[src/rtl/wb_sel_ctrl.sv]
// -----------------------------------------------------------------------------
// wb_sel_ctrl
//
// Purpose:
//   Sequences one register-file write-back. It latches the requested source into
//   the 7:1 write-back mux selector and holds it there. It then waits for that
//   source to report ready data and issues a single-cycle write strobe. A request
//   ends early with an error pulse if the source code is illegal or the wait
//   runs past TIMEOUT cycles.
//
// Parameters:
//   TIMEOUT   maximum cycles spent waiting for ready before err; 0 = no limit
//   CNT_W     wait counter width, 2**CNT_W must exceed TIMEOUT
//
// Ports:
//   clk        in   1  system clock, rising edge
//   reset      in   1  asynchronous active-low reset
//   start      in   1  request pulse, only looked at while idle
//   src        in   3  requested source 0..6 (7 is illegal)
//   src_ready  in   7  per-source data-ready flags
//   flush      in   1  abandon a pending request while waiting
//   seletor    out  3  registered write-back mux select
//   reg_write  out  1  register-file write enable pulse
//   busy       out  1  request in progress (waiting or writing)
//   done       out  1  completion pulse, same cycle as reg_write
//   err        out  1  illegal-source or timeout pulse
// -----------------------------------------------------------------------------
module wb_sel_ctrl #(
    parameter int TIMEOUT = 16,
    parameter int CNT_W   = 5
) (
    input  logic       clk,
    input  logic       reset,
    input  logic       start,
    input  logic [2:0] src,
    input  logic [6:0] src_ready,
    input  logic       flush,
    output logic [2:0] seletor,
    output logic       reg_write,
    output logic       busy,
    output logic       done,
    output logic       err
);

    typedef enum logic [1:0] {
        S_IDLE  = 2'd0,
        S_WAIT  = 2'd1,
        S_WRITE = 2'd2,
        S_ERR   = 2'd3
    } state_t;

    // Counter value in the last permitted wait cycle, and its saturation value.
    localparam logic [CNT_W-1:0] LP_LAST = CNT_W'((TIMEOUT == 0) ? 0 : TIMEOUT - 1);
    localparam logic [CNT_W-1:0] LP_MAX  = '1;

    state_t           r_state;
    state_t           w_next;
    logic [2:0]       r_sel;
    logic [CNT_W-1:0] r_cnt;
    logic             w_ready;
    logic             w_timeout;
    logic             w_accept;

    // r_sel can never hold 7, so this index always lands inside src_ready.
    assign w_ready   = src_ready[r_sel];
    assign w_timeout = (TIMEOUT != 0) && (r_cnt == LP_LAST);
    assign w_accept  = (r_state == S_IDLE) && start && (src != 3'd7);

    // State register
    always_ff @(posedge clk or negedge reset) begin
        if (!reset) begin
            r_state <= S_IDLE;
        end else begin
            r_state <= w_next;
        end
    end

    // Next-state logic. In WAIT, flush beats ready, and ready beats timeout.
    always_comb begin
        w_next = r_state;
        unique case (r_state)
            S_IDLE: begin
                if (start) begin
                    w_next = (src == 3'd7) ? S_ERR : S_WAIT;
                end
            end
            S_WAIT: begin
                if (flush) begin
                    w_next = S_IDLE;
                end else if (w_ready) begin
                    w_next = S_WRITE;
                end else if (w_timeout) begin
                    w_next = S_ERR;
                end
            end
            S_WRITE: w_next = S_IDLE;
            S_ERR:   w_next = S_IDLE;
            default: w_next = S_IDLE;
        endcase
    end

    // The selector loads only when a legal request is accepted, so it stays
    // frozen through WAIT and WRITE. The counter stops at all-ones instead of
    // wrapping; this only matters when the timeout is disabled.
    always_ff @(posedge clk or negedge reset) begin
        if (!reset) begin
            r_sel <= 3'd0;
            r_cnt <= '0;
        end else if (w_accept) begin
            r_sel <= src;
            r_cnt <= '0;
        end else if ((r_state == S_WAIT) && !flush && !w_ready && !w_timeout &&
                     (r_cnt != LP_MAX)) begin
            r_cnt <= r_cnt + CNT_W'(1);
        end
    end

    // Output decode (Moore)
    always_comb begin
        seletor   = r_sel;
        reg_write = 1'b0;
        busy      = 1'b0;
        done      = 1'b0;
        err       = 1'b0;
        unique case (r_state)
            S_WAIT: begin
                busy = 1'b1;
            end
            S_WRITE: begin
                busy      = 1'b1;
                reg_write = 1'b1;
                done      = 1'b1;
            end
            S_ERR: begin
                err = 1'b1;
            end
            default: begin
            end
        endcase
    end

endmodule

[config.mk]
export PLATFORM = ihp-sg13g2
export DESIGN_NAME = wb_sel_ctrl
export DESIGN_NICKNAME = d
export VERILOG_FILES = /design/src/rtl/wb_sel_ctrl.sv
export SDC_FILE = /design/constraint.sdc
export NUM_CORES = 1
export LEC_CHECK = 0
export ABC_AREA = 1
export CORE_AREA = 18 18 81 84
export CTS_CLUSTER_DIAMETER = 200
export DETAILED_ROUTE_END_ITERATION = 12
export DIE_AREA = 0 0 99 102
export DONT_BUFFER_PORTS = 1
export GPL_TIMING_DRIVEN = 0
export HOLD_SLACK_MARGIN = 0.05
export PLACE_DENSITY = 0.52
export SLEW_MARGIN = 15
export SYNTH_ARGS = -nofsm -noshare
export SYNTH_HDL_FRONTEND = slang
export SYNTH_SLANG_ARGS = --single-unit
[constraint.sdc]
create_clock -name clk -period 2.44 [get_ports clk]
set_input_delay 0.244 -clock clk [delete_from_list [all_inputs] [get_ports clk]]
set_output_delay 0.244 -clock clk [all_outputs]
set_load 0.01 [all_outputs]
==> results of run 1 <==
power breakdown:
part,internal (mW),switching [mW]
registers,0.295,0.0504
clock network,0.0245,0.0343
logic,0.0695,0.0988
routing by layer:
layer	GRT usage (%)	routed length, um	vias to the layer above
Metal4	0	26	0
Metal2	6.86	988	199
Metal3	5.20	959	6
Metal1	-	-	268
Metal5	0	0	-
placed cells by master, fill, tap and decap left out, types with 2 or more instances in the layout:
cell type / instances
inv_1: 9
nand2_2: 3
nand2b_1: 5
nor2_1: 5
o21ai_1: 3
xor2_1: 2
nor2b_1: 3
nor3_1: 3
a21oi_1: 3
nand2_1: 11
buf_2: 3
nand4_1: 3
nand3_1: 8
inv_2: 3
dfrbpq_1: 10
buf_1: 2
state kept, by name (all words and copies together) (netlist names):
name / count
r_cnt: 5
seletor: 3
r_state: 2
path summary, 6_finish.rpt:
path | start | end | slack [ns] | cells past startpoint
max in group asynchronous | reset | r_cnt[0]$_DFFE_PN0P_ | 2.24 | 0
worst min register to register | r_cnt[4]$_DFFE_PN0P_ | r_cnt[4]$_DFFE_PN0P_ | 0.29 | 1
min in group clk | src[2] | seletor[2]$_DFFE_PN0P_ | 0.21 | 2
worst min-delay path | reset | r_cnt[3]$_DFFE_PN0P_ | 0.17 | 0
worst max-delay path | seletor[0]$_DFFE_PN0P_ | r_cnt[2]$_DFFE_PN0P_ | 1.41 | 7
worst max register to register | seletor[0]$_DFFE_PN0P_ | r_cnt[2]$_DFFE_PN0P_ | 1.41 | 7
cells by family (layout without fill, tap and decap cells):
group           count (synthesis)  after routing  share of synthesized area [%]
simple gates                   45             45                           37.1
compound gates                  7              7                           6.38
flops                          10             10                           45.3
xor+xnor                        3              3                           4.03
buf+inv                        13             17                           7.21
Yosys cell counts:
cell      number  area share [%]
nor2b_1        3             2.5
nand2b_1       5             4.2
a21oi_1        3             2.5
nand3_1        8             6.7
and2_1         1            0.84
xor2_1         2             2.7
nor2_2         1             1.0
nand4_1        3             3.0
dfrbpq_1      10              45
nand3b_1       1             1.2
buf_1          1            0.67
inv_1          9             4.5
xnor2_1        1             1.3
nand2_2        3             3.0
nand2b_2       1             1.3
nand2_1       11             7.4
inv_2          3             2.0
a21oi_2        1             1.3
o21ai_1        3             2.5
nor3_1         3             2.5
nor2_1         5             3.4
cell type report:
type	count	area, sq um	share of cell area, %
flip-flops and latches	10	490	43.9
multi-input cells	55	513	46.0
inverters	12	70.8	6.34
clock buffers	3	27.2	2.44
plain buffers	1	7.26	0.650
repair buffers	1	7.26	0.650
worst max-delay path: cells and delay by family (launching register included):
| family | cells | cell delay, ns |
|---|---|---|
| flops | 1 | 0.30 |
| compound gates | 1 | 0.13 |
| simple gates | 6 | 0.49 |
through the flow:
| step | util [%] | instances |
|---|---|---|
| 4_1_cts | 27.8 | 82 |
| 6_report | 27.8 | 82 |
| 2_1_floorplan | - | 78 |
| 3_3_place_gp | 27.0 | 78 |
| 5_1_grt | 27.8 | 82 |
| 3_5_place_dp | 27.1 | 79 |
==> flow_summary.ini, run 1 <==
[cts]
cts_htree_levels = 1
cts_tree = done
holdBufCountCts = 0
cts_buffers = 3
cts.sinks = 10
clk_latency_ns = 0.16
cts_setup_buffers = 0
cts_root_buf = buf_2
cts_resized = 0
path_clk_slew_ns = 0.06
clockBufferDepth = 2

[power]
ir_drop_uv = 3170
total_power_mw = 0.573
powerDensity_nw_per_um2 = 513
p_leak_nw = 184

[timing]
finalHoldViolations = 0
fin_setup_tns_ns = 0
finalCritPeriodShare_pct = 42.2
worst_slack_ns = 1.41
rsz0062_at_grt = false
slew_viol_final = 0
whs_ns = 0.173
fmax_ghz = 0.971
drv_fanout = 0
slew_headroom_pct = 92.5
worst_pin_slew_ns = 0.189
period_needed_ns = 1.03
finalClockSkew_ns = 0.00301
setup_viol = 0

[logic_synthesis]
synth_cell_types = 21
syn_nets = 92
synth_area_sq_um = 1080
ys_seq_area_share_pct = 45.3
synthCells = 78
ys_ff_latch = 10
avgSynthCellArea_sq_um = 13.9
ys_warn_count = 1

[floorplan]
n_tap_cell = 0
num_rows = 17
initial_core_util_pct = 27.0
die-height_um = 102
fp.dieW_um = 99
core-area_sq_um = 4010
top_level_ports = 21
die_area_sq_um = 10100

[critical_path]
path_class = reg2reg
cp_data_arrival_time_ns = 1.08
crit_path_cell_trace = nand2b_1 > nand2_2 > nand2_2 > a21oi_2 > nand3_1 > nand3_1 > nand2_1
critPathMaxFanout = 7
cp-end-kind = flop
crit_slowest_cell = dfrbpq_1
cp-start-kind = flop
worstPathRequired_ns = 2.49
slowest_delay_ns = 0.30

[grt]
gr-total-overflow = 0
antenna_found_initial = 0
grt_pass1_vias = 505
grt_pass1_wl_um = 3170
grt.total_usage_pct = 2.98
grt_max_degree = 11

[finish]
area_delta_synth_final_pct = 3.19
final_nets = 98
fin_area_sq_um = 1120
drive_gt1_share_pct = 14.6
fill_cells = 275
n_antenna_cell = 0

[min_path]
hp-class = in2async

[flow_run]
max-cap-violations = 0

[place]
routabilityCongestion = 0.464
io_buffers = 0
place_ws_ns = 1.41
placed_area_sq_um = 1090
dp_hpwl_um = 1630

[detailed_routing]
wl_per_cell_um = 24.1
num_vias = 473
dr.pass1.iters = 4
wl_um = 1970
viasPerCell = 5.77
route.detailed.drc = 0
drt_iter0_drc = 41
ant_nets = 0

[status]
outcome = completed
Note: power is estimated with default switching activity, not from simulation.
==> inputs of run 2 (changes only) <==
--- a/config.mk
+++ b/config.mk
@@ -5,7 +5,7 @@
 export SDC_FILE = /design/constraint.sdc
 export NUM_CORES = 1
 export LEC_CHECK = 0
-export ABC_AREA = 1
+export ABC_AREA = 0
 export CORE_AREA = 18 18 81 84
 export CTS_CLUSTER_DIAMETER = 200
 export DETAILED_ROUTE_END_ITERATION = 12
@@ -13,7 +13,7 @@
 export DONT_BUFFER_PORTS = 1
 export GPL_TIMING_DRIVEN = 0
 export HOLD_SLACK_MARGIN = 0.05
-export PLACE_DENSITY = 0.52
+export PLACE_DENSITY = 0.51
 export SLEW_MARGIN = 15
 export SYNTH_ARGS = -nofsm -noshare
 export SYNTH_HDL_FRONTEND = slang
==> constraint.sdc (replaced) <==
create_clock -name clk -period 0.85 [get_ports clk]
set_input_delay 0.085 -clock clk [delete_from_list [all_inputs] [get_ports clk]]
set_output_delay 0.085 -clock clk [all_outputs]
set_load 0.01 [all_outputs]
==> flow_summary.ini, run 2 <==
[timing]
fmax_ghz = 0.882
worst_slack_ns = -0.284
drv_fanout = 0
slew_viol_final = 0
setup_viol = 6
finalCritPeriodShare_pct = 133
finalClockSkew_ns = 0.00193
rsz0062_at_grt = true
finalHoldViolations = 0
slew_headroom_pct = 90.9
worst_pin_slew_ns = 0.229
period_needed_ns = 1.13

[cts]
clockBufferDepth = 2
clk_latency_ns = 0.16
cts_root_buf = buf_2
cts.sinks = 10
cts_tree = done
cts_htree_levels = 1
path_clk_slew_ns = 0.06
cts_buffers = 3

[finish]
largest-register = r_cnt
n_antenna_cell = 0
drive_gt1_share_pct = 20.3
fill_cells = 269
ff_latch_area_sq_um = 495
final_nets = 89
layout_common_cells = buf_1, dfrbpq_1, inv_1, mux2_1, nand2_1
largest_reg_flops = 5
final_common_cell = buf_1
multi_input_area_sq_um = 484
area_delta_synth_final_pct = 19.5

[detailed_routing]
wl_um = 1970
num_vias = 436
ant_nets = 0
dr.pass1.iters = 3
viasPerCell = 5.89
drt_iter0_drc = 33
route.detailed.drc = 0
wl_per_cell_um = 26.6

[logic_synthesis]
synthFlopType = dfrbpq_1
avgSynthCellArea_sq_um = 17.6
synthCells = 58
synth_area_leaders = dfrbpq_1, mux2_1, mux4_1
ys_warn_count = 1
ys_seq_area_share_pct = 47.9
ys_ff_latch = 10
yosysMostFrequentCell = dfrbpq_1
synth_area_sq_um = 1020
synth_cell_types = 23
synthTopCellsByCount = dfrbpq_1, inv_1, mux2_1, nand2_1, o21ai_1
synth_area_leader_cell = dfrbpq_1
syn_nets = 72
yosysTopAreaCellShare_pct = 47.9

[critical_path]
worstPathRequired_ns = 0.90
cp_data_arrival_time_ns = 1.19
critPathMaxFanout = 7
path_class = reg2reg
cp-end-kind = flop
cp-start-kind = flop

[status]
outcome = finished with violations
violations = negative setup slack

[power]
ir_drop_uv = 5030
p_leak_nw = 180
powerDensity_nw_per_um2 = 1400
total_power_mw = 1.71

[floorplan]
n_tap_cell = 0
fp.dieW_um = 99
die-height_um = 102
die_area_sq_um = 10100
num_rows = 17
initial_core_util_pct = 25.5
top_level_ports = 21
core-area_sq_um = 4010

[grt]
antenna_found_initial = 0
grt.total_usage_pct = 2.75
grt_max_degree = 11
grt_pass1_wl_um = 2970
grt_pass1_vias = 475
gr-total-overflow = 0

[place]
io_buffers = 0
routabilityCongestion = 0.446
place_ws_ns = -0.313
dp_hpwl_um = 1450

[min_path]
hp-class = in2reg

[flow_run]
max-cap-violations = 0
-- run 2: cell types whose count changed in the layout (fill, tap and decap cells not counted), moves of 4 or more --
| cell | before | now |
|---|---|---|
| inv_1 | 9 | 5 |
| buf_1 | 2 | 8 |
| nand2b_1 | 5 | 0 |
| dlygate4sd3_1 | 0 | 4 |
| mux2_1 | 0 | 5 |
| nand3_1 | 8 | 3 |
| nand2_1 | 11 | 5 |
| nor2_1 | 5 | 1 |
-- run 2: kinds of logic after synthesis --
| group | share of synthesized area [%] |
|---|---|
| buffers and inverters | 6.03 |
| AOI/OAI and AO/OA | 10.1 |
| and+or+nand+nor | 22.0 |
| xor gates and xnor gates | 1.42 |
| DFF | 47.9 |
| muxes | 12.6 |
-- run 2: final timing paths --
| kind | start | depth (start not counted) | slack, ns | end |
|---|---|---|---|---|
| setup / recovery | seletor[1]$_DFFE_PN0P_ | 6 | -0.28 | r_cnt[0]$_DFFE_PN0P_ |
| hold / removal | start | 3 | 0.14 | r_state[0]$_DFFE_PN0P_ |
| setup reg to reg | seletor[1]$_DFFE_PN0P_ | 6 | -0.28 | r_cnt[0]$_DFFE_PN0P_ |
| hold reg to reg | r_cnt[4]$_DFFE_PN0P_ | 1 | 0.28 | r_cnt[4]$_DFFE_PN0P_ |
| max in group asynchronous | reset | 2 | 0.10 | r_state[0]$_DFFE_PN0P_ |
| min in group asynchronous | reset | 1 | 0.46 | r_state[1]$_DFFE_PN0P_ |
-- run 2: routing by layer --
layer / routed length, um / global-route usage [%] / vias up
Metal4: 6 / 0 / 0
Metal3: 835 / 4.79 / 2
Metal5: 0 / 0 / -
Metal2: 1130 / 6.35 / 192
Metal1: - / - / 242
-- run 2: final cells by class --
cell class	instances	area share [%]
flip-flops and latches	10	40.5
multi-input cells	40	39.6
repair buffers	12	11.6
inverters	6	3.71
clock buffers	4	2.82
plain buffers	2	1.78
-- run 2: power by group --
part / internal [mW] / switching, mW
clock: 0.0834 / 0.102
sequential: 0.843 / 0.134
combinational: 0.314 / 0.232
total: 1.24 / 0.468
-- run 2: what timing repair did --
| action | CTS | global route |
|---|---|---|
| pin swaps | 2 | 3 |
| setup endpoints to repair | 9 | 11 |
| gates resized for setup | 3 | 3 |
| setup buffers | 3 | 5 |
| hold buffers | 4 | 0 |
| hold endpoints to repair | 13 | 0 |
-- run 2: per-stage QoR --
step / utilization, % / hold slack, ns / area, sq um / instances / TNS, ns
after floorplan: - / 0.182 / 1030 / 58 / -0.810
after global placement: 25.6 / 0.188 / 1030 / 58 / -1.32
after detailed placement: 25.6 / 0.188 / 1030 / 58 / -1.44
after CTS: 28.8 / 0.148 / 1160 / 69 / -1.48
after global routing: 30.5 / 0.143 / 1220 / 74 / -1.76
final: 30.5 / 0.135 / 1220 / 74 / -1.40
-- run 2: critical path, stage by stage, from the launching register on --
cell      delay (ns)
dfrbpq_2        0.25
mux2_1          0.18
mux4_1          0.21
nor3_2          0.10
buf_8           0.11
a22oi_1         0.05
mux2_1          0.12
==> inputs of run 3 (changes only) <==
==> constraint.sdc (replaced) <==
create_clock -name clk -period 0.85 [get_ports clk]
set_input_delay 0.17 -clock clk [delete_from_list [all_inputs] [get_ports clk]]
set_output_delay 0.17 -clock clk [all_outputs]
set_load 0.05 [all_outputs]
==> flow_summary.ini, run 3 (synthesis results as in run 2) <==
[grt]
grt.total_usage_pct = 2.59
grt_pass1_wl_um = 2820
antenna_found_initial = 0
gr-total-overflow = 0
grt_max_degree = 11
grt_pass1_vias = 429

[detailed_routing]
viasPerCell = 6.21
num_vias = 410
ant_nets = 0
dr.pass1.iters = 4
drt_iter0_drc = 20
wl_per_cell_um = 27.5
wl_um = 1810
route.detailed.drc = 0

[power]
p_sw_share_pct = 35.3
seqPwrFrac_pct = 59.0
powerDensity_nw_per_um2 = 1660
p_leak_nw = 183
p_comb_share_pct = 31.1
ir_drop_uv = 2260
p_int_mw = 1.20
switchingPower_mw = 0.654
power_frac_clock_pct = 9.9

[timing]
period_needed_ns = 1.22
rsz0062_at_grt = true
drv_fanout = 0
finalHoldViolations = 0
fmax_ghz = 0.819
slew_viol_final = 0
finalCritPeriodShare_pct = 144
worst_pin_slew_ns = 0.458
slew_headroom_pct = 81.7
finalClockSkew_ns = 0.00690
worst_slack_ns = -0.372
setup_viol = 10

[flow_run]
max-cap-violations = 0

[finish]
largest-register = r_cnt
final_cells = 66
fin_area_sq_um = 1110
ff_latch_area_sq_um = 492
n_antenna_cell = 0
area_delta_synth_final_pct = 8.87
layout_common_cells = dfrbpq_1, inv_1, mux2_1, nand2_1, buf_1
drive_gt1_share_pct = 18.2
fin_util_pct = 27.8
final_common_cell = dfrbpq_1
fill_cells = 280
multi_input_area_sq_um = 481
final_nets = 81
largest_reg_flops = 5

[floorplan]
core-area_sq_um = 4010
top_level_ports = 21
num_rows = 17
die-height_um = 102
initial_core_util_pct = 25.5
fp.dieW_um = 99
die_area_sq_um = 10100
n_tap_cell = 0

[critical_path]
critPathMaxFanout = 7
crit_top_cell = mux2_1
worstPathRequired_ns = 0.90
crit_slowest_cell = dfrbpq_2
slowest_delay_ns = 0.30
r2r_start = seletor[1]$_DFFE_PN0P_
cp-start-kind = flop
cp-end-kind = flop
crit_path_start = seletor[1]$_DFFE_PN0P_
crit_path_cell_trace = mux2_1 > mux4_1 > nor3_2 > a22oi_1 > mux2_1
cp_data_arrival_time_ns = 1.28
path_class = reg2reg

[status]
outcome = finished with violations
violations = negative setup slack

[min_path]
hp-class = in2async

[cts]
cts.sinks = 10
path_clk_slew_ns = 0.06
clk_latency_ns = 0.16
cts_htree_levels = 1
clockBufferDepth = 2
cts_tree = done
cts_root_buf = buf_2
cts_buffers = 3

[place]
dp_hpwl_um = 1410
io_buffers = 0
dp_cells = 58
placed_area_sq_um = 1050
routabilityCongestion = 0.441
## run 3: cell types whose count changed in the layout (fill, tap and decap cells not counted), moves of 2 or more
| cell | delta |
|---|---|
| buf_1 | -3 |
| dfrbpq_1 | +2 |
| dfrbpq_2 | -2 |
| dlygate4sd3_1 | -4 |
## run 3: critical path, delay by kind of cell, from the launching register on
family | cells | cell delay, ns
and+or+nand+nor | 1 | 0.18
muxes | 3 | 0.54
DFF | 1 | 0.30
AOI/OAI and AO/OA | 1 | 0.10
## run 3: worst paths after layout
kind                                     endpoint  slack (ns)  cells past startpoint
setup / recovery             r_cnt[0]$_DFFE_PN0P_       -0.37                      5
hold / removal               r_cnt[1]$_DFFE_PN0P_         0.1                      0
setup reg to reg             r_cnt[0]$_DFFE_PN0P_       -0.37                      5
hold reg to reg              r_cnt[4]$_DFFE_PN0P_        0.28                      1
max in group asynchronous  r_state[1]$_DFFE_PN0P_        0.72                      0
min in group clk           seletor[2]$_DFFE_PN0P_        0.12                      2
## run 3: power by group through the flow
| stage | Clock, mW | Combinational (mW) | Sequential (mW) |
|---|---|---|---|
| 2_1_floorplan | 0 | 0.485 | 1.07 |
| 3_3_place_gp | 0 | 0.535 | 1.10 |
| 3_5_place_dp | 0 | 0.542 | 1.10 |
| 4_1_cts | 0.190 | 0.579 | 1.09 |
| 5_1_grt | 0.211 | 0.616 | 1.11 |
| 6_report | 0.183 | 0.576 | 1.09 |
## run 3: area by class of cell
| type | instances | share of cell area [%] |
|---|---|---|
| flip-flops and latches | 10 | 44.1 |
| multi-input cells | 40 | 43.2 |
| inverters | 6 | 4.07 |
| clock buffers | 4 | 3.09 |
| plain buffers | 2 | 2.93 |
| repair buffers | 4 | 2.61 |
## run 3: layer usage
metal   global-route usage, %  wire (um)  up-vias
Metal1                      -          -      225
Metal2                   6.39       1060      183
Metal3                   4.16        752        2
Metal4                      0          3        0
Metal5                      0          0        -
## run 3: stage by stage
stage	setup slack, ns	power, mW	setup TNS [ns]	hold slack, ns
final	-0.372	1.85	-2.33	0.0977
after global routing	-0.441	1.94	-3.11	0.0828
after CTS	-0.379	1.86	-2.42	0.0995
after detailed placement	-0.383	1.65	-1.92	0.275
after global placement	-0.384	1.64	-1.89	0.274
after floorplan	-0.289	1.55	-1.31	0.256
## run 3: repair_timing
action / in CTS / in global routing
pin swaps: 5 / 1
setup endpoints to repair: 13 / 14
setup buffers: 4 / 0
resized for setup: 2 / 0
hold buffers: 0 / 0
